[src/rtl/typing_round_ctrl.sv]
// typing_round_ctrl: round sequencer for the typing tutor.
// Each round picks a random digit (0-9), strobes it into the display
// register, then judges the next PS/2 make code as a hit or miss, or
// declares a miss if the round's time limit runs out. Hits/misses are
// shown for a fixed feedback period. The game ends after ROUNDS rounds.
// Optional feature: define STREAK_BONUS_EN to add a consecutive-hit
// streak counter that awards a double point (and pulses o_bonus) once
// three hits in a row have already been scored.
module typing_round_ctrl #(
  parameter int ROUNDS          = 10,
  parameter int TIMEOUT_CYCLES  = 100_000_000,
  parameter int FEEDBACK_CYCLES = 25_000_000,
  parameter int CNT_W           = 27
) (
  input  logic       i_clk,
  input  logic       i_rst_n,
  input  logic       i_start,
  input  logic [3:0] i_rand_digit,
  input  logic       i_key_valid,
  input  logic [7:0] i_key_byte,
  output logic [3:0] o_target,
  output logic       o_target_load,
  output logic       o_hit,
  output logic       o_miss,
  output logic [7:0] o_score,
  output logic [7:0] o_round_no,
`ifdef STREAK_BONUS_EN
  output logic       o_bonus,
`endif
  output logic       o_game_over
);

  typedef enum logic [2:0] {
    S_IDLE,
    S_LOAD,
    S_WAIT_KEY,
    S_HIT,
    S_MISS,
    S_DONE
  } state_t;

  localparam logic [CNT_W-1:0] TIMEOUT_LAST  = CNT_W'(TIMEOUT_CYCLES - 1);
  localparam logic [CNT_W-1:0] FEEDBACK_LAST = CNT_W'(FEEDBACK_CYCLES - 1);
  localparam logic [7:0]       LAST_ROUND    = 8'(ROUNDS);

  state_t           r_state, w_state_next;
  logic [CNT_W-1:0] r_cnt, w_cnt_next;
  logic             r_break, w_break_next;
  logic             r_ext, w_ext_next;
  logic [3:0]       r_target, w_target_next;
  logic             r_target_load, w_target_load_next;
  logic             r_hit, w_hit_next;
  logic             r_miss, w_miss_next;
  logic [7:0]       r_score, w_score_next;
  logic [7:0]       r_round, w_round_next;
  logic             r_game_over, w_game_over_next;
`ifdef STREAK_BONUS_EN
  logic [1:0]       r_streak, w_streak_next;
  logic             r_bonus, w_bonus_next;
  logic [7:0]       w_score_plus2;
`endif

  logic             w_key_is_digit;
  logic [3:0]       w_key_digit;
  logic             w_is_f0;
  logic             w_is_e0;
  logic             w_make;
  logic             w_discard;
  logic [7:0]       w_score_plus1;

  // Translate a set-2 scan byte into a digit; anything else is a non-digit
  always_comb begin
    w_key_is_digit = 1'b1;
    w_key_digit    = 4'd0;
    case (i_key_byte)
      8'h45:   w_key_digit = 4'd0;
      8'h16:   w_key_digit = 4'd1;
      8'h1E:   w_key_digit = 4'd2;
      8'h26:   w_key_digit = 4'd3;
      8'h25:   w_key_digit = 4'd4;
      8'h2E:   w_key_digit = 4'd5;
      8'h36:   w_key_digit = 4'd6;
      8'h3D:   w_key_digit = 4'd7;
      8'h3E:   w_key_digit = 4'd8;
      8'h46:   w_key_digit = 4'd9;
      default: w_key_is_digit = 1'b0;
    endcase
  end

  assign w_is_f0       = i_key_valid && (i_key_byte == 8'hF0);
  assign w_is_e0       = i_key_valid && (i_key_byte == 8'hE0);
  assign w_make        = i_key_valid && !w_is_f0 && !w_is_e0 && !(r_break || r_ext);
  assign w_discard     = i_key_valid && !w_is_f0 && !w_is_e0 && (r_break || r_ext);
  assign w_score_plus1 = (r_score == 8'hFF) ? 8'hFF : r_score + 8'd1;
`ifdef STREAK_BONUS_EN
  assign w_score_plus2 = (r_score >= 8'hFE) ? 8'hFF : r_score + 8'd2;
`endif

  // Next-state and next-register values; every register holds by default
  always_comb begin
    w_state_next       = r_state;
    w_cnt_next         = r_cnt;
    w_break_next       = r_break;
    w_ext_next         = r_ext;
    w_target_next      = r_target;
    w_target_load_next = 1'b0;
    w_hit_next         = r_hit;
    w_miss_next        = r_miss;
    w_score_next       = r_score;
    w_round_next       = r_round;
    w_game_over_next   = r_game_over;
`ifdef STREAK_BONUS_EN
    w_streak_next      = r_streak;
    w_bonus_next       = r_bonus;
`endif

    if (w_is_f0) begin
      w_break_next = 1'b1;
    end
    if (w_is_e0) begin
      w_ext_next = 1'b1;
    end
    if (w_discard) begin
      w_break_next = 1'b0;
      w_ext_next   = 1'b0;
    end

    case (r_state)
      S_IDLE, S_DONE: begin
        if (i_start) begin
          w_score_next     = 8'd0;
          w_round_next     = 8'd1;
          w_game_over_next = 1'b0;
          w_break_next     = 1'b0;
          w_ext_next       = 1'b0;
`ifdef STREAK_BONUS_EN
          w_streak_next    = 2'd0;
`endif
          w_state_next     = S_LOAD;
        end
      end

      S_LOAD: begin
        if (i_rand_digit <= 4'd9) begin
          w_target_next      = i_rand_digit;
          w_target_load_next = 1'b1;
          w_cnt_next         = '0;
          w_state_next       = S_WAIT_KEY;
        end
      end

      S_WAIT_KEY: begin
        w_cnt_next = r_cnt + CNT_W'(1);
        if (w_make) begin
          w_cnt_next = '0;
          if (w_key_is_digit && (w_key_digit == r_target)) begin
            w_hit_next   = 1'b1;
            w_state_next = S_HIT;
`ifdef STREAK_BONUS_EN
            if (r_streak == 2'd3) begin
              w_score_next = w_score_plus2;
              w_bonus_next = 1'b1;
            end else begin
              w_score_next  = w_score_plus1;
              w_streak_next = r_streak + 2'd1;
            end
`else
            w_score_next = w_score_plus1;
`endif
          end else begin
            w_miss_next  = 1'b1;
            w_state_next = S_MISS;
`ifdef STREAK_BONUS_EN
            w_streak_next = 2'd0;
`endif
          end
        end else if (r_cnt == TIMEOUT_LAST) begin
          w_cnt_next   = '0;
          w_miss_next  = 1'b1;
          w_state_next = S_MISS;
`ifdef STREAK_BONUS_EN
          w_streak_next = 2'd0;
`endif
        end
      end

      S_HIT, S_MISS: begin
        w_cnt_next = r_cnt + CNT_W'(1);
        if (r_cnt == FEEDBACK_LAST) begin
          w_cnt_next  = '0;
          w_hit_next  = 1'b0;
          w_miss_next = 1'b0;
`ifdef STREAK_BONUS_EN
          w_bonus_next = 1'b0;
`endif
          if (r_round == LAST_ROUND) begin
            w_game_over_next = 1'b1;
            w_state_next     = S_DONE;
          end else begin
            w_round_next = r_round + 8'd1;
            w_break_next = 1'b0;
            w_ext_next   = 1'b0;
            w_state_next = S_LOAD;
          end
        end
      end

      default: w_state_next = S_IDLE;
    endcase
  end

  // State register; reset wins over any in-progress round
  always_ff @(posedge i_clk) begin
    if (!i_rst_n) begin
      r_state <= S_IDLE;
    end else begin
      r_state <= w_state_next;
    end
  end

  // Datapath and output registers
  always_ff @(posedge i_clk) begin
    if (!i_rst_n) begin
      r_cnt         <= '0;
      r_break       <= 1'b0;
      r_ext         <= 1'b0;
      r_target      <= 4'd0;
      r_target_load <= 1'b0;
      r_hit         <= 1'b0;
      r_miss        <= 1'b0;
      r_score       <= 8'd0;
      r_round       <= 8'd0;
      r_game_over   <= 1'b0;
`ifdef STREAK_BONUS_EN
      r_streak      <= 2'd0;
      r_bonus       <= 1'b0;
`endif
    end else begin
      r_cnt         <= w_cnt_next;
      r_break       <= w_break_next;
      r_ext         <= w_ext_next;
      r_target      <= w_target_next;
      r_target_load <= w_target_load_next;
      r_hit         <= w_hit_next;
      r_miss        <= w_miss_next;
      r_score       <= w_score_next;
      r_round       <= w_round_next;
      r_game_over   <= w_game_over_next;
`ifdef STREAK_BONUS_EN
      r_streak      <= w_streak_next;
      r_bonus       <= w_bonus_next;
`endif
    end
  end

  assign o_target      = r_target;
  assign o_target_load = r_target_load;
  assign o_hit         = r_hit;
  assign o_miss        = r_miss;
  assign o_score       = r_score;
  assign o_round_no    = r_round;
  assign o_game_over   = r_game_over;
`ifdef STREAK_BONUS_EN
  assign o_bonus       = r_bonus;
`endif

endmodule

[config.mk]
export PLATFORM = ihp-sg13g2
export DESIGN_NAME = typing_round_ctrl
export DESIGN_NICKNAME = d
export VERILOG_FILES = /design/src/rtl/typing_round_ctrl.sv
export SDC_FILE = /design/constraint.sdc
export NUM_CORES = 1
export LEC_CHECK = 0
export BUFFER_PORTS_ARGS = -buffer_cell sg13g2_buf_2
export CAP_MARGIN = 20
export CORE_UTILIZATION = 35
export CTS_CLUSTER_SIZE = 7
export DETAILED_ROUTE_END_ITERATION = 16
export GPL_TIMING_DRIVEN = 0
export PLACE_DENSITY_LB_ADDON = 0.1
export SETUP_SLACK_MARGIN = 0.4
export SKIP_CTS_REPAIR_TIMING = 1
export SLEW_MARGIN = 30
export SYNTH_ARGS = -nofsm -noshare
export SYNTH_HDL_FRONTEND = slang
export SYNTH_SLANG_ARGS = --single-unit
[constraint.sdc]
create_clock -name i_clk -period 1.8 [get_ports i_clk]
set_clock_uncertainty 0.2 [all_clocks]
set_input_delay 0.36 -clock i_clk [delete_from_list [all_inputs] [get_ports i_clk]]
set_output_delay 0.36 -clock i_clk [all_outputs]
set_load 0.02 [all_outputs]
; ---- Word level (Yosys, flattened, before mapping)
; Cells that the tools add are included.
[totals]
in_bits = 16
ff_bits = 56
out_inout_bits = 24
[op_classes]
reduce_logical = 28
n_addsub = 3
mux = 49
n_lt_le_gt_ge = 1
n_eq_ne = 31
[op_table]
columns = op, count
row1 = 2-to-1 mux 27 bit, 4
row2 = case mux 27 bit (3 select lines), 1
row3 = 2-to-1 mux 8 bit, 7
row4 = == test 8 x 6 -> 1 bit (second input constant), 6
row5 = case mux 4 bit (9 select lines), 1
row6 = case mux 8 bit (2 select lines), 2
row7 = adder 27 x 1 -> 27 bit (second input constant), 1
row8 = == test 27 x 25 -> 1 bit (second input constant), 1
row9 = == test 27 bit (second input constant), 1
row10 = == test 8 bit (second input constant), 3
row11 = AND reduction 4 bit, 6
row12 = 2-to-1 mux 1 bit, 21
row13 = 2-to-1 mux 3 bit, 7
row14 = adder 8 x 1 -> 8 bit (second input constant), 2
row15 = == test 8 x 5 -> 1 bit (second input constant), 2
row16 = == test 8 x 7 -> 1 bit (second input constant), 2
row17 = inequality test 2 bit (second input constant), 7
row18 = case mux 3 bit (4 select lines), 1
row19 = case mux 1 bit (2 select lines), 5
row20 = OR reduction 10 bit, 1
row21 = == test 8 x 4 -> 1 bit (second input constant), 1
row22 = logical AND 1 bit, 7
row23 = == test 3 x 2 -> 1 bit (second input constant), 2
row24 = == test 3 bit (second input constant), 2
row25 = other kinds (11), 19

; ---- Logic depth before layout (Yosys ltp)
; Gate-level depths: netlist of the first run.
[depth]
word_depth = 10
depth_mapped = 10
depth_no_buf = 8

; ---- Least setup slack after synthesis of the first run
; Ideal clock, no wire load.
[synth_timing]
kind = input-to-reg
start = in i_rand_digit[1]
end = reg r_cnt[22]
path_slack_ns = -0.135
required_time_ns = 1.480
arrival_ns = 1.615
cell_stages = 8
setup_time_ns = 0.120
path_buffers = 0
path_cell_list = o21ai_1 > a21oi_2 > mux2_2 > nor4_2 > and4_2 > nand3_1 > xor2_1 > nor2_2
[synth_between]
elab_chain_len = 3
[synth_lines]
columns = element, line
row1 = start: declaration, 18  ; input logic [3:0] i_rand_digit,
row2 = less-or-equal comparator 4 bit, 144  ; if (i_rand_digit <= 4'd9) begin
row3 = inequality test 2 bit (no line), n/a
row4 = AND reduction 2 bit (no line), n/a
row5 = end signal: assignment, 239  ; r_cnt <= w_cnt_next;
row6 = end: declaration, 47  ; logic [CNT_W-1:0] r_cnt, w_cnt_next;
; Every way passes these cells.
; A chain may end at the register's enable or synchronous reset.

; ---- Final worst setup path of the first run
[layout_timing]
start = in i_key_byte[4]
end = reg r_score[6] (netlist: o_score[6])
[layout_between]
elab_chain_len = 8
[layout_lines]
columns = element, line
row1 = start: declaration, 20  ; input logic [7:0] i_key_byte,
row2 = "parallel branches: the longest is 7 deep, another holds case mux 4 bit (9 select lines)", n/a
row3 = AND reduction 4 bit (no line) (*), n/a
row4 = end signal: assignment, 246  ; r_score <= w_score_next;
row5 = end: declaration, 54  ; logic [7:0] r_score, w_score_next;
; Every way passes the cells marked *.

==> impl_metrics.env, run 1 <==
export IMPL_insertedDiodeCount=0
export IMPL_wl_mm=11.8
export IMPL_netSwitchingPower_uw=942
export IMPL_initial_core_util=0.358
export IMPL_worst_path_max_fanout=8
export IMPL_synth_compound_area_share=0.101
export IMPL_slew_viol_final=0
export IMPL_core_rowCount=34
export IMPL_path_class="input pin to flip-flop"
export IMPL_antenna_found_initial=0
export IMPL_startpoint="i_key_byte[4]"
export IMPL_p_leak_uw=0.576
export IMPL_grt_metal4_usage=0
export IMPL_grt_pass1_wl_mm=17.8
export IMPL_crit_path_end_kind="flip-flop"
export IMPL_synth_avg_cell_area_um2=15.1
export IMPL_status="finished, final reports clean"
export IMPL_syn_instance_count=398
export IMPL_drt_iter0_markers=165
export IMPL_worst_ep_required_time_ps=1720
export IMPL_placed_area_mm2=0.00693
export IMPL_grt_busiest_layer="Metal2"
export IMPL_firstDrtPassIters=4
export IMPL_numPortBuffers=37
export IMPL_cts_sinks=56
export IMPL_gp_congestion=0.488
export IMPL_seqPwrFrac=0.531
export IMPL_synthesis_yosys_warnings=1
export IMPL_synthMuxAreaShare=0.0124
export IMPL_ioPinCount=40
export IMPL_synth_comb_area_leader="simple AND/OR/NAND/NOR gates"
export IMPL_syn_area_mm2=0.00601
export IMPL_clk_pin_slew_ps=60
export IMPL_swShare=0.271
export IMPL_rsz0062_at_grt="true"
export IMPL_finalNetCount=592
export IMPL_internal_power_uw=2540
export IMPL_synth_top_area_share=0.456
export IMPL_core_area_mm2=0.0168
export IMPL_dpl_hpwl_mm=8.37
export IMPL_htree_levels=3
export IMPL_yosys_top_cells_area="dfrbpq_1 (46%), nor2_1 (6.6%), nand2_1 (4.9%)"
export IMPL_seq_area_frac_synth=0.456
export IMPL_numCtsBuffers=9
export IMPL_worstMarginPinSlew_ps=275
export IMPL_setup_violations=0
export IMPL_first_global_vias=2982
export IMPL_total_power_uw=3480
export IMPL_r2r_start="r_cnt[25]"
export IMPL_final_period_utilization=0.988
export IMPL_fill_cells=1042
export IMPL_powerDensity_mw_per_mm2=433
export IMPL_clock_latency_ps=240
export IMPL_track_usage=0.0546
export IMPL_gr_usage_metal2=0.138
export IMPL_fp_dieArea_mm2=0.0276
export IMPL_drive_gt1_frac=0.245
export IMPL_vias=3130
export IMPL_grt_start_max_net_pins=9
export IMPL_ant_nets=0
export IMPL_drc=0
export IMPL_synth_ff_type="dfrbpq_1"
export IMPL_drv_cap=0
export IMPL_p_clk_frac=0.146
export IMPL_ctsRootBufferMaster="buf_4"
export IMPL_die_w_um=166
export IMPL_cp_start_kind="input pin"
export IMPL_drv_fanout=0
export IMPL_hold_path_startpoint="o_game_over"
export IMPL_die_y_um=166
export IMPL_gr_total_overflow=0
export IMPL_post_drt_via_cell_ratio=5.40
export IMPL_finalHoldViolCount=0
export IMPL_ys_ff_latch=56
export IMPL_wl_per_cell_um=20.3
export IMPL_p_comb_frac=0.324
export IMPL_gr_usage_metal3=0.0866
export IMPL_clock_fmax_mhz=562
export IMPL_tapCellCount=0
export IMPL_slew_headroom=0.890
export IMPL_final_area_mm2=0.00803
export IMPL_synthXorXnorAreaFrac=0.0772
export IMPL_critPathArrivalTime_ps=1700
export IMPL_clockBufferDepth=2
export IMPL_hold_path_class="flip-flop to flip-flop"
export IMPL_vdd_drop_max_mv=7.96
export IMPL_yosys_area_share_simple=0.325
export IMPL_area_growth_syn_to_layout_pct=33.6
export IMPL_synth_cell_types=36
export IMPL_yosys_area_top_type="dfrbpq_1"
export IMPL_period_minus_slack_ps=1780
export IMPL_reg2reg_setup_slack_ps=30
export IMPL_cts_tree="built"
-- power groups by stage --
| stage | combinational, uW | sequential, uW | clock, uW |
|---|---|---|---|
| final | 1130 | 1850 | 507 |
| after global routing | 1250 | 1850 | 579 |
| after CTS | 804 | 1840 | 531 |
| after detailed placement | 800 | 1870 | 0 |
| after global placement | 778 | 1870 | 0 |
| after floorplan | 564 | 1880 | 0 |
-- worst max-delay path, stage by stage --
cell and delay (ps):
buf_16 60, buf_16 70, and2_1 70, a22oi_1 110, mux2_1 190, or4_1 240, or3_1 160, nor3_2 140
buf_2 130, and3_1 130, nor3_2 40
-- logic make-up after synthesis --
| family | after synthesis |
|---|---|
| other | 1 |
| buffers and inverters | 27 |
| AO/OA/AOI/OAI | 62 |
| AND/OR/NAND/NOR | 216 |
| XOR/XNOR | 32 |
| multiplexers | 4 |
| flip-flops | 56 |
-- layer usage --
layer   wire length (um)  vias up
Metal4               240        0
Metal2              6680     1352
Metal3              4870       62
Metal5                 0        -
Metal1                 -     1716
-- cell usage after synthesis, drive strengths merged, types with 10 or more instances --
master,instances
a21oi,23
and2,15
dfrbpq,56
inv,18
nand2,41
nand3,17
nand4,10
nor2,56
nor2b,12
nor3,18
nor4,12
o21ai,28
xnor2,15
xor2,17
-- final timing paths --
| check | to | cells after the start |
|---|---|---|
| worst max-delay path | o_score[6] | 11 |
| worst min register to register | o_game_over | 2 |
| worst min-delay path | o_game_over | 2 |
| worst max register to register | o_round_no[7] | 9 |
-- stage by stage --
| step | hold slack (ps) | utilization | setup slack (ps) | instances | setup TNS, ps |
|---|---|---|---|---|---|
| finish | 89.7 | 0.479 | 22.1 | 580 | 0 |
| global route | 72.7 | 0.479 | -57.1 | 580 | -427 |
| CTS | 76.7 | 0.424 | -270 | 513 | -2510 |
| detailed placement | 74.9 | 0.413 | -439 | 498 | -8640 |
| global placement | 70.8 | 0.410 | -433 | 490 | -6410 |
| floorplan | 61.7 | - | -63.1 | 453 | -413 |
-- registers in the layout (all words and copies together) (netlist names) --
signal	count
o_game_over	1
o_hit	1
o_miss	1
o_round_no	8
o_score	8
o_target	4
o_target_load	1
r_break	1
r_cnt	27
r_ext	1
r_state	3
-- placed cells by master (no fill, tap or decap), types with 6 or more instances in the layout --
cell type	netlist	final
xor2_1	17	17
buf_4	0	12
or2_1	7	7
dfrbpq_2	0	9
buf_1	7	65
a22oi_1	6	6
nor2_2	1	10
and2_1	15	12
nor4_1	10	6
nor3_1	17	11
nand2b_1	8	7
tiehi	1	56
a21oi_1	21	13
o21ai_1	28	28
nor2b_2	2	7
buf_8	0	7
nor2_1	55	46
nand3_1	17	17
nor3_2	1	7
nand4_1	10	10
dfrbpq_1	56	47
a21oi_2	2	10
nor4_2	2	6
buf_2	2	48
xnor2_1	15	15
nand2_1	41	27
inv_1	18	18
nand2_2	0	14
-- area by class of cell --
type / count / area, um^2 / share of cell area
Inverter: 18 / 98.0 / 0.0122
Tie cell: 56 / 406 / 0.0506
Multi-Input combinational cell: 314 / 3340 / 0.416
Sequential cell: 56 / 2760 / 0.343
Clock buffer: 15 / 174 / 0.0217
Buffer: 9 / 169 / 0.0210
Timing Repair Buffer: 112 / 1090 / 0.135
Note: power is estimated with default switching activity, not from simulation.
==> run 2, diff against run 1 <==
SETUP_SLACK_MARGIN = 0.3   (was 0.4)
==> run 2 against run 1 <==
The flow now finishes with violations (setup timing). Non-clock buffer count down 8. Critical endpoint is now o_score[2]. Largest cell class unchanged. Highest routed layer unchanged. Largest power group unchanged. First-iteration DRC count down 22%. Sequential cell count unchanged. Fmax down 1.5%. Count of clock-buffer cells in the layout unchanged.
==> impl_metrics.env, run 2 (synthesis gave the netlist of run 1 again) <==
export IMPL_status="finished with violations"
export IMPL_failed_checks="setup timing"
export IMPL_drv_fanout=0
export IMPL_crit_path_end_kind="flip-flop"
export IMPL_clock_fmax_mhz=554
export IMPL_vias=3085
export IMPL_clockBufferDepth=2
export IMPL_drc=0
export IMPL_swShare=0.272
export IMPL_layout_commonest_cell="tiehi"
export IMPL_grt_pass1_wl_mm=17.6
export IMPL_ioPinCount=40
export IMPL_p_comb_frac=0.331
export IMPL_drv_cap=0
export IMPL_placed_cells=498
export IMPL_clk_pin_slew_ps=60
export IMPL_finalNetCount=584
export IMPL_final_period_utilization=1.00
export IMPL_ctsRootBufferMaster="buf_4"
export IMPL_cp_start_kind="input pin"
export IMPL_route_metal3_wl_mm=4.92
export IMPL_p_leak_uw=0.572
export IMPL_finalHoldViolCount=0
export IMPL_cts_sinks=56
export IMPL_fp_dieArea_mm2=0.0276
export IMPL_powerDensity_mw_per_mm2=432
export IMPL_drive_gt1_frac=0.285
export IMPL_p_clk_frac=0.143
export IMPL_numCtsBuffers=9
export IMPL_die_y_um=166
export IMPL_reg2reg_setup_slack_ps=40
export IMPL_wl_metal4_um=140
export IMPL_worst_path_max_fanout=7
export IMPL_clock_latency_ps=240
export IMPL_critPathArrivalTime_ps=1730
export IMPL_antenna_found_initial=0
export IMPL_seqPwrFrac=0.526
export IMPL_r2r_cells=10
export IMPL_finalWorstSetupSlack_ps=-5.54
export IMPL_setup_violations=4
export IMPL_top_layer="Metal4"
export IMPL_worst_ep_required_time_ps=1720
export IMPL_hold_path_class="input pin to flip-flop"
export IMPL_internal_power_uw=2550
export IMPL_fin_cells=572
export IMPL_gr_total_overflow=0
export IMPL_insertedDiodeCount=0
export IMPL_core_area_mm2=0.0168
export IMPL_grt_start_max_net_pins=9
export IMPL_wl_per_cell_um=20.6
export IMPL_area_growth_syn_to_layout_pct=35.1
export IMPL_firstDrtPassIters=4
export IMPL_final_cell_mix="tiehi (56), buf_1 (53), buf_2 (49), dfrbpq_1 (46), nor2_1 (34)"
export IMPL_tapCellCount=0
export IMPL_htree_levels=3
export IMPL_numPortBuffers=37
export IMPL_dpl_hpwl_mm=8.39
export IMPL_regMostFlops="r_cnt"
export IMPL_worstMarginPinSlew_ps=267
export IMPL_r2r_end="o_round_no[4]"
export IMPL_ant_nets=0
export IMPL_hold_path_startpoint="i_rand_digit[0]"
export IMPL_post_drt_via_cell_ratio=5.39
export IMPL_cts_tree="built"
export IMPL_first_global_vias=2903
export IMPL_track_usage=0.0544
export IMPL_largest_reg_flops=27
export IMPL_slew_headroom=0.893
export IMPL_core_rowCount=34
export IMPL_wl_mm=11.8
export IMPL_whs_endpoint="o_target[0]"
export IMPL_rsz0062_at_grt="true"
export IMPL_initial_core_util=0.358
export IMPL_pre_cts_ws_ps=-452
export IMPL_drt_iter0_markers=128
export IMPL_path_class="input pin to flip-flop"
export IMPL_wl_metal2_mm=6.73
export IMPL_r2r_start="r_cnt[25]"
export IMPL_gp_congestion=0.492
export IMPL_die_w_um=166
export IMPL_slew_viol_final=0
export IMPL_vdd_drop_max_mv=5.89
export IMPL_netSwitchingPower_uw=953
export IMPL_min_delay_path_depth=3
export IMPL_period_minus_slack_ps=1810
==> run 2: changes by cell type in the layout (fill, tap and decap cells not counted), moves of 3 or more <==
cell / previous run / this run
buf_1: 65 / 53
nor2_1: 46 / 34
nor2_2: 10 / 22
nor4_1: 6 / 3
nor4_2: 6 / 9
==> run 2: worst max-delay path by stage <==
stage	start	slack, ps	depth (start not counted)	endpoint
6_report	i_key_byte[4]	-6	11	o_score[2]
3_5_place_dp	i_key_byte[3]	-450	11	o_score[5]
2_1_floorplan	i_key_byte[3]	-60	10	o_score[5]
3_3_place_gp	i_rand_digit[2]	-440	9	r_cnt[22]
4_1_cts	r_cnt[3]	-280	8	r_cnt[22]
5_1_grt	i_key_byte[4]	-70	11	o_score[1]
==> run 2: per-layer routing <==
metal,up-vias,GRT usage
Metal1,1699,-
Metal2,1348,0.140
Metal3,38,0.0840
Metal4,0,0
Metal5,-,0
==> run 2: layout make-up <==
| type | instances | area (um^2) |
|---|---|---|
| clock buffers | 15 | 174 |
| plain buffers | 9 | 169 |
| flip-flops and latches | 56 | 2760 |
| tie cells | 56 | 406 |
| fillers | 1032 | 8660 |
| multi-input cells | 314 | 3420 |
| inverters | 18 | 98.0 |
| repair buffers | 104 | 1090 |
==> run 2: stage by stage <==
stage	instance area [um^2]	power, uW	hold WS [ps]	util	setup TNS (ps)
floorplan	6520	2440	61.7	-	-414
global placement	6860	2640	72.2	0.409	-6520
detailed placement	6920	2660	76.0	0.412	-8830
CTS	7090	3170	75.2	0.423	-2860
global route	8120	3690	74.4	0.484	-477
finish	8120	3510	91.5	0.484	-11.3
==> run 2: power by group through the flow <==
stage / clock [uW] / sequential, uW / combinational, uW
after floorplan: 0 / 1880 / 560
after global placement: 0 / 1870 / 775
after detailed placement: 0 / 1870 / 794
after CTS: 529 / 1840 / 798
after global routing: 578 / 1850 / 1260
final: 501 / 1840 / 1160
==> run 2: critical path, cell delays in order <==
cell     delay [ps]
buf_16           60
buf_16           70
and2_1           70
a22oi_1         110
mux2_1          190
or4_1           240
or3_1           170
nor3_2          160
or2_1           150
buf_8            90
o21ai_1          60
==> run 3, diff against run 2 <==
SKIP_LAST_GASP = 1   (was unset)
==> run 3 against run 2 <==
The run still ends with setup timing unresolved. First-iteration DRC count fell by 10%. Via count fell by 0.16%. Sequential share of layout area rose by 0.15 points. Global-route usage did not move. Worst setup slack barely moved. Largest cell class unchanged. Largest power group unchanged.
==> impl_metrics.env, run 3 (synthesis gave the netlist of run 1 again) <==
export IMPL_status="finished with violations"
export IMPL_failed_checks="setup timing"
export IMPL_ctsRootBufferMaster="buf_4"
export IMPL_tns_ps=-12.8
export IMPL_min_delay_path_depth=3
export IMPL_final_period_utilization=1.00
export IMPL_placed_area_mm2=0.00692
export IMPL_post_drt_via_cell_ratio=5.38
export IMPL_r2r_start="r_cnt[25]"
export IMPL_htree_levels=3
export IMPL_drv_cap=0
export IMPL_fill_cells=1030
export IMPL_multiInputGateArea_mm2=0.00339
export IMPL_setup_violations=4
export IMPL_crit_path_end_kind="flip-flop"
export IMPL_path_cells="buf_16 -> buf_16 -> and2_1 -> a22oi_1 -> mux2_1 -> or4_1 -> or3_1 -> nor3_2 -> or2_1 -> buf_8 -> o21ai_1"
export IMPL_clock_latency_ps=240
export IMPL_crit_slowest_cell="or4_1"
export IMPL_ant_nets=0
export IMPL_rsz0062_at_grt="true"
export IMPL_worst_ep_required_time_ps=1720
export IMPL_regMostFlops="r_cnt"
export IMPL_slew_headroom=0.903
export IMPL_wl_per_cell_um=20.5
export IMPL_worst_path_max_fanout=7
export IMPL_finalHoldViolCount=0
export IMPL_drt_iter0_markers=115
export IMPL_final_area_mm2=0.00809
export IMPL_vdd_drop_max_mv=5.90
export IMPL_drv_fanout=0
export IMPL_worstMarginPinSlew_ps=243
export IMPL_cpPeakStageDelay_ps=240
export IMPL_track_usage=0.0544
export IMPL_numCtsBuffers=9
export IMPL_hold_path_class="input pin to flip-flop"
export IMPL_clock_fmax_mhz=554
export IMPL_reg2reg_setup_slack_ps=30
export IMPL_core_rowCount=34
export IMPL_firstDrtPassIters=4
export IMPL_p_leak_uw=0.575
export IMPL_final_cell_mix="tiehi (56), buf_1 (54), buf_2 (48), dfrbpq_1 (46), nor2_1 (39)"
export IMPL_dpl_hpwl_mm=8.39
export IMPL_path_class="input pin to flip-flop"
export IMPL_drive_gt1_frac=0.269
export IMPL_finalWorstSetupSlack_ps=-5.82
export IMPL_fp_dieArea_mm2=0.0276
export IMPL_insertedDiodeCount=0
export IMPL_hold_path_startpoint="i_rand_digit[0]"
export IMPL_numPortBuffers=37
export IMPL_core_area_mm2=0.0168
export IMPL_slew_viol_final=0
export IMPL_vias=3080
export IMPL_tapCellCount=0
export IMPL_whs_endpoint="o_target[0]"
export IMPL_finalNetCount=584
export IMPL_cts_sinks=56
export IMPL_seqCellArea_mm2=0.00276
export IMPL_die_y_um=166
export IMPL_initial_core_util=0.358
export IMPL_grt_pass1_wl_mm=17.6
export IMPL_antenna_found_initial=0
export IMPL_cp_start_kind="input pin"
export IMPL_wl_mm=11.7
export IMPL_first_global_vias=2903
export IMPL_layout_commonest_cell="tiehi"
export IMPL_period_minus_slack_ps=1810
export IMPL_critPathArrivalTime_ps=1730
export IMPL_drc=0
export IMPL_clockBufferDepth=2
export IMPL_ioPinCount=40
export IMPL_area_growth_syn_to_layout_pct=34.4
export IMPL_powerDensity_mw_per_mm2=430
export IMPL_r2r_end="o_round_no[4]"
export IMPL_r2r_cells=10
export IMPL_clk_pin_slew_ps=60
export IMPL_gp_congestion=0.492
export IMPL_grt_start_max_net_pins=9
export IMPL_largest_reg_flops=27
export IMPL_crit_top_cell="buf_16"
export IMPL_die_w_um=166
export IMPL_gr_total_overflow=0
export IMPL_cts_tree="built"
## run 3: cell count changes in the layout (fill, tap and decap cells not counted)
cell | previous run | this run
buf_1 | 53 | 54
nor2_1 | 34 | 39
a21oi_1 | 14 | 17
a21oi_2 | 9 | 6
buf_2 | 49 | 48
nor2_2 | 22 | 17
## run 3: how the worst max path moves through the flow
| stage | to | cells after the start | from |
|---|---|---|---|
| floorplan | o_score[5] | 10 | i_key_byte[3] |
| global placement | r_cnt[22] | 9 | i_rand_digit[2] |
| detailed placement | o_score[5] | 11 | i_key_byte[3] |
| CTS | r_cnt[22] | 8 | r_cnt[3] |
| global route | o_score[1] | 11 | i_key_byte[4] |
| finish | o_score[2] | 11 | i_key_byte[4] |
## run 3: metal layers
layer,vias up,GRT usage,wire length [um]
Metal1,1700,-,-
Metal2,1351,0.140,6700
Metal3,29,0.0840,4920
Metal4,0,0,114
Metal5,-,0,0
## run 3: through the flow
stage                     total power, uW  std cells  hold WS, ps  setup WS [ps]  utilization
after floorplan                      2440        453         61.7          -63.1            -
after global placement               2640        490         72.2           -435        0.409
after detailed placement             2660        498         76.0           -452        0.412
after CTS                            3170        513         75.2           -280        0.423
after global routing                 3660        572         74.4          -65.2        0.482
final                                3480        572         90.4          -5.82        0.482
## run 3: power by group
part	total (uW)	internal, uW	switching, uW
Clock	503	222	281
Combinational	1130	529	602
Sequential	1840	1790	47.8
Total	3480	2550	931
## run 3: area by class of cell
class                      count  share of cell area
sequential                    56               0.341
clock buffer                  15              0.0215
inverter                      18              0.0121
tie                           56              0.0503
multi-input combinational    314               0.419
buffer                         9              0.0209
timing repair buffer         104               0.135
## run 3: worst max-delay path, delay by kind of cell
kind | cells | cell delay (ps)
and+or+nand+nor | 5 | 790
buffers and inverters | 3 | 220
muxes | 1 | 190
AOI/OAI and AO/OA | 2 | 170
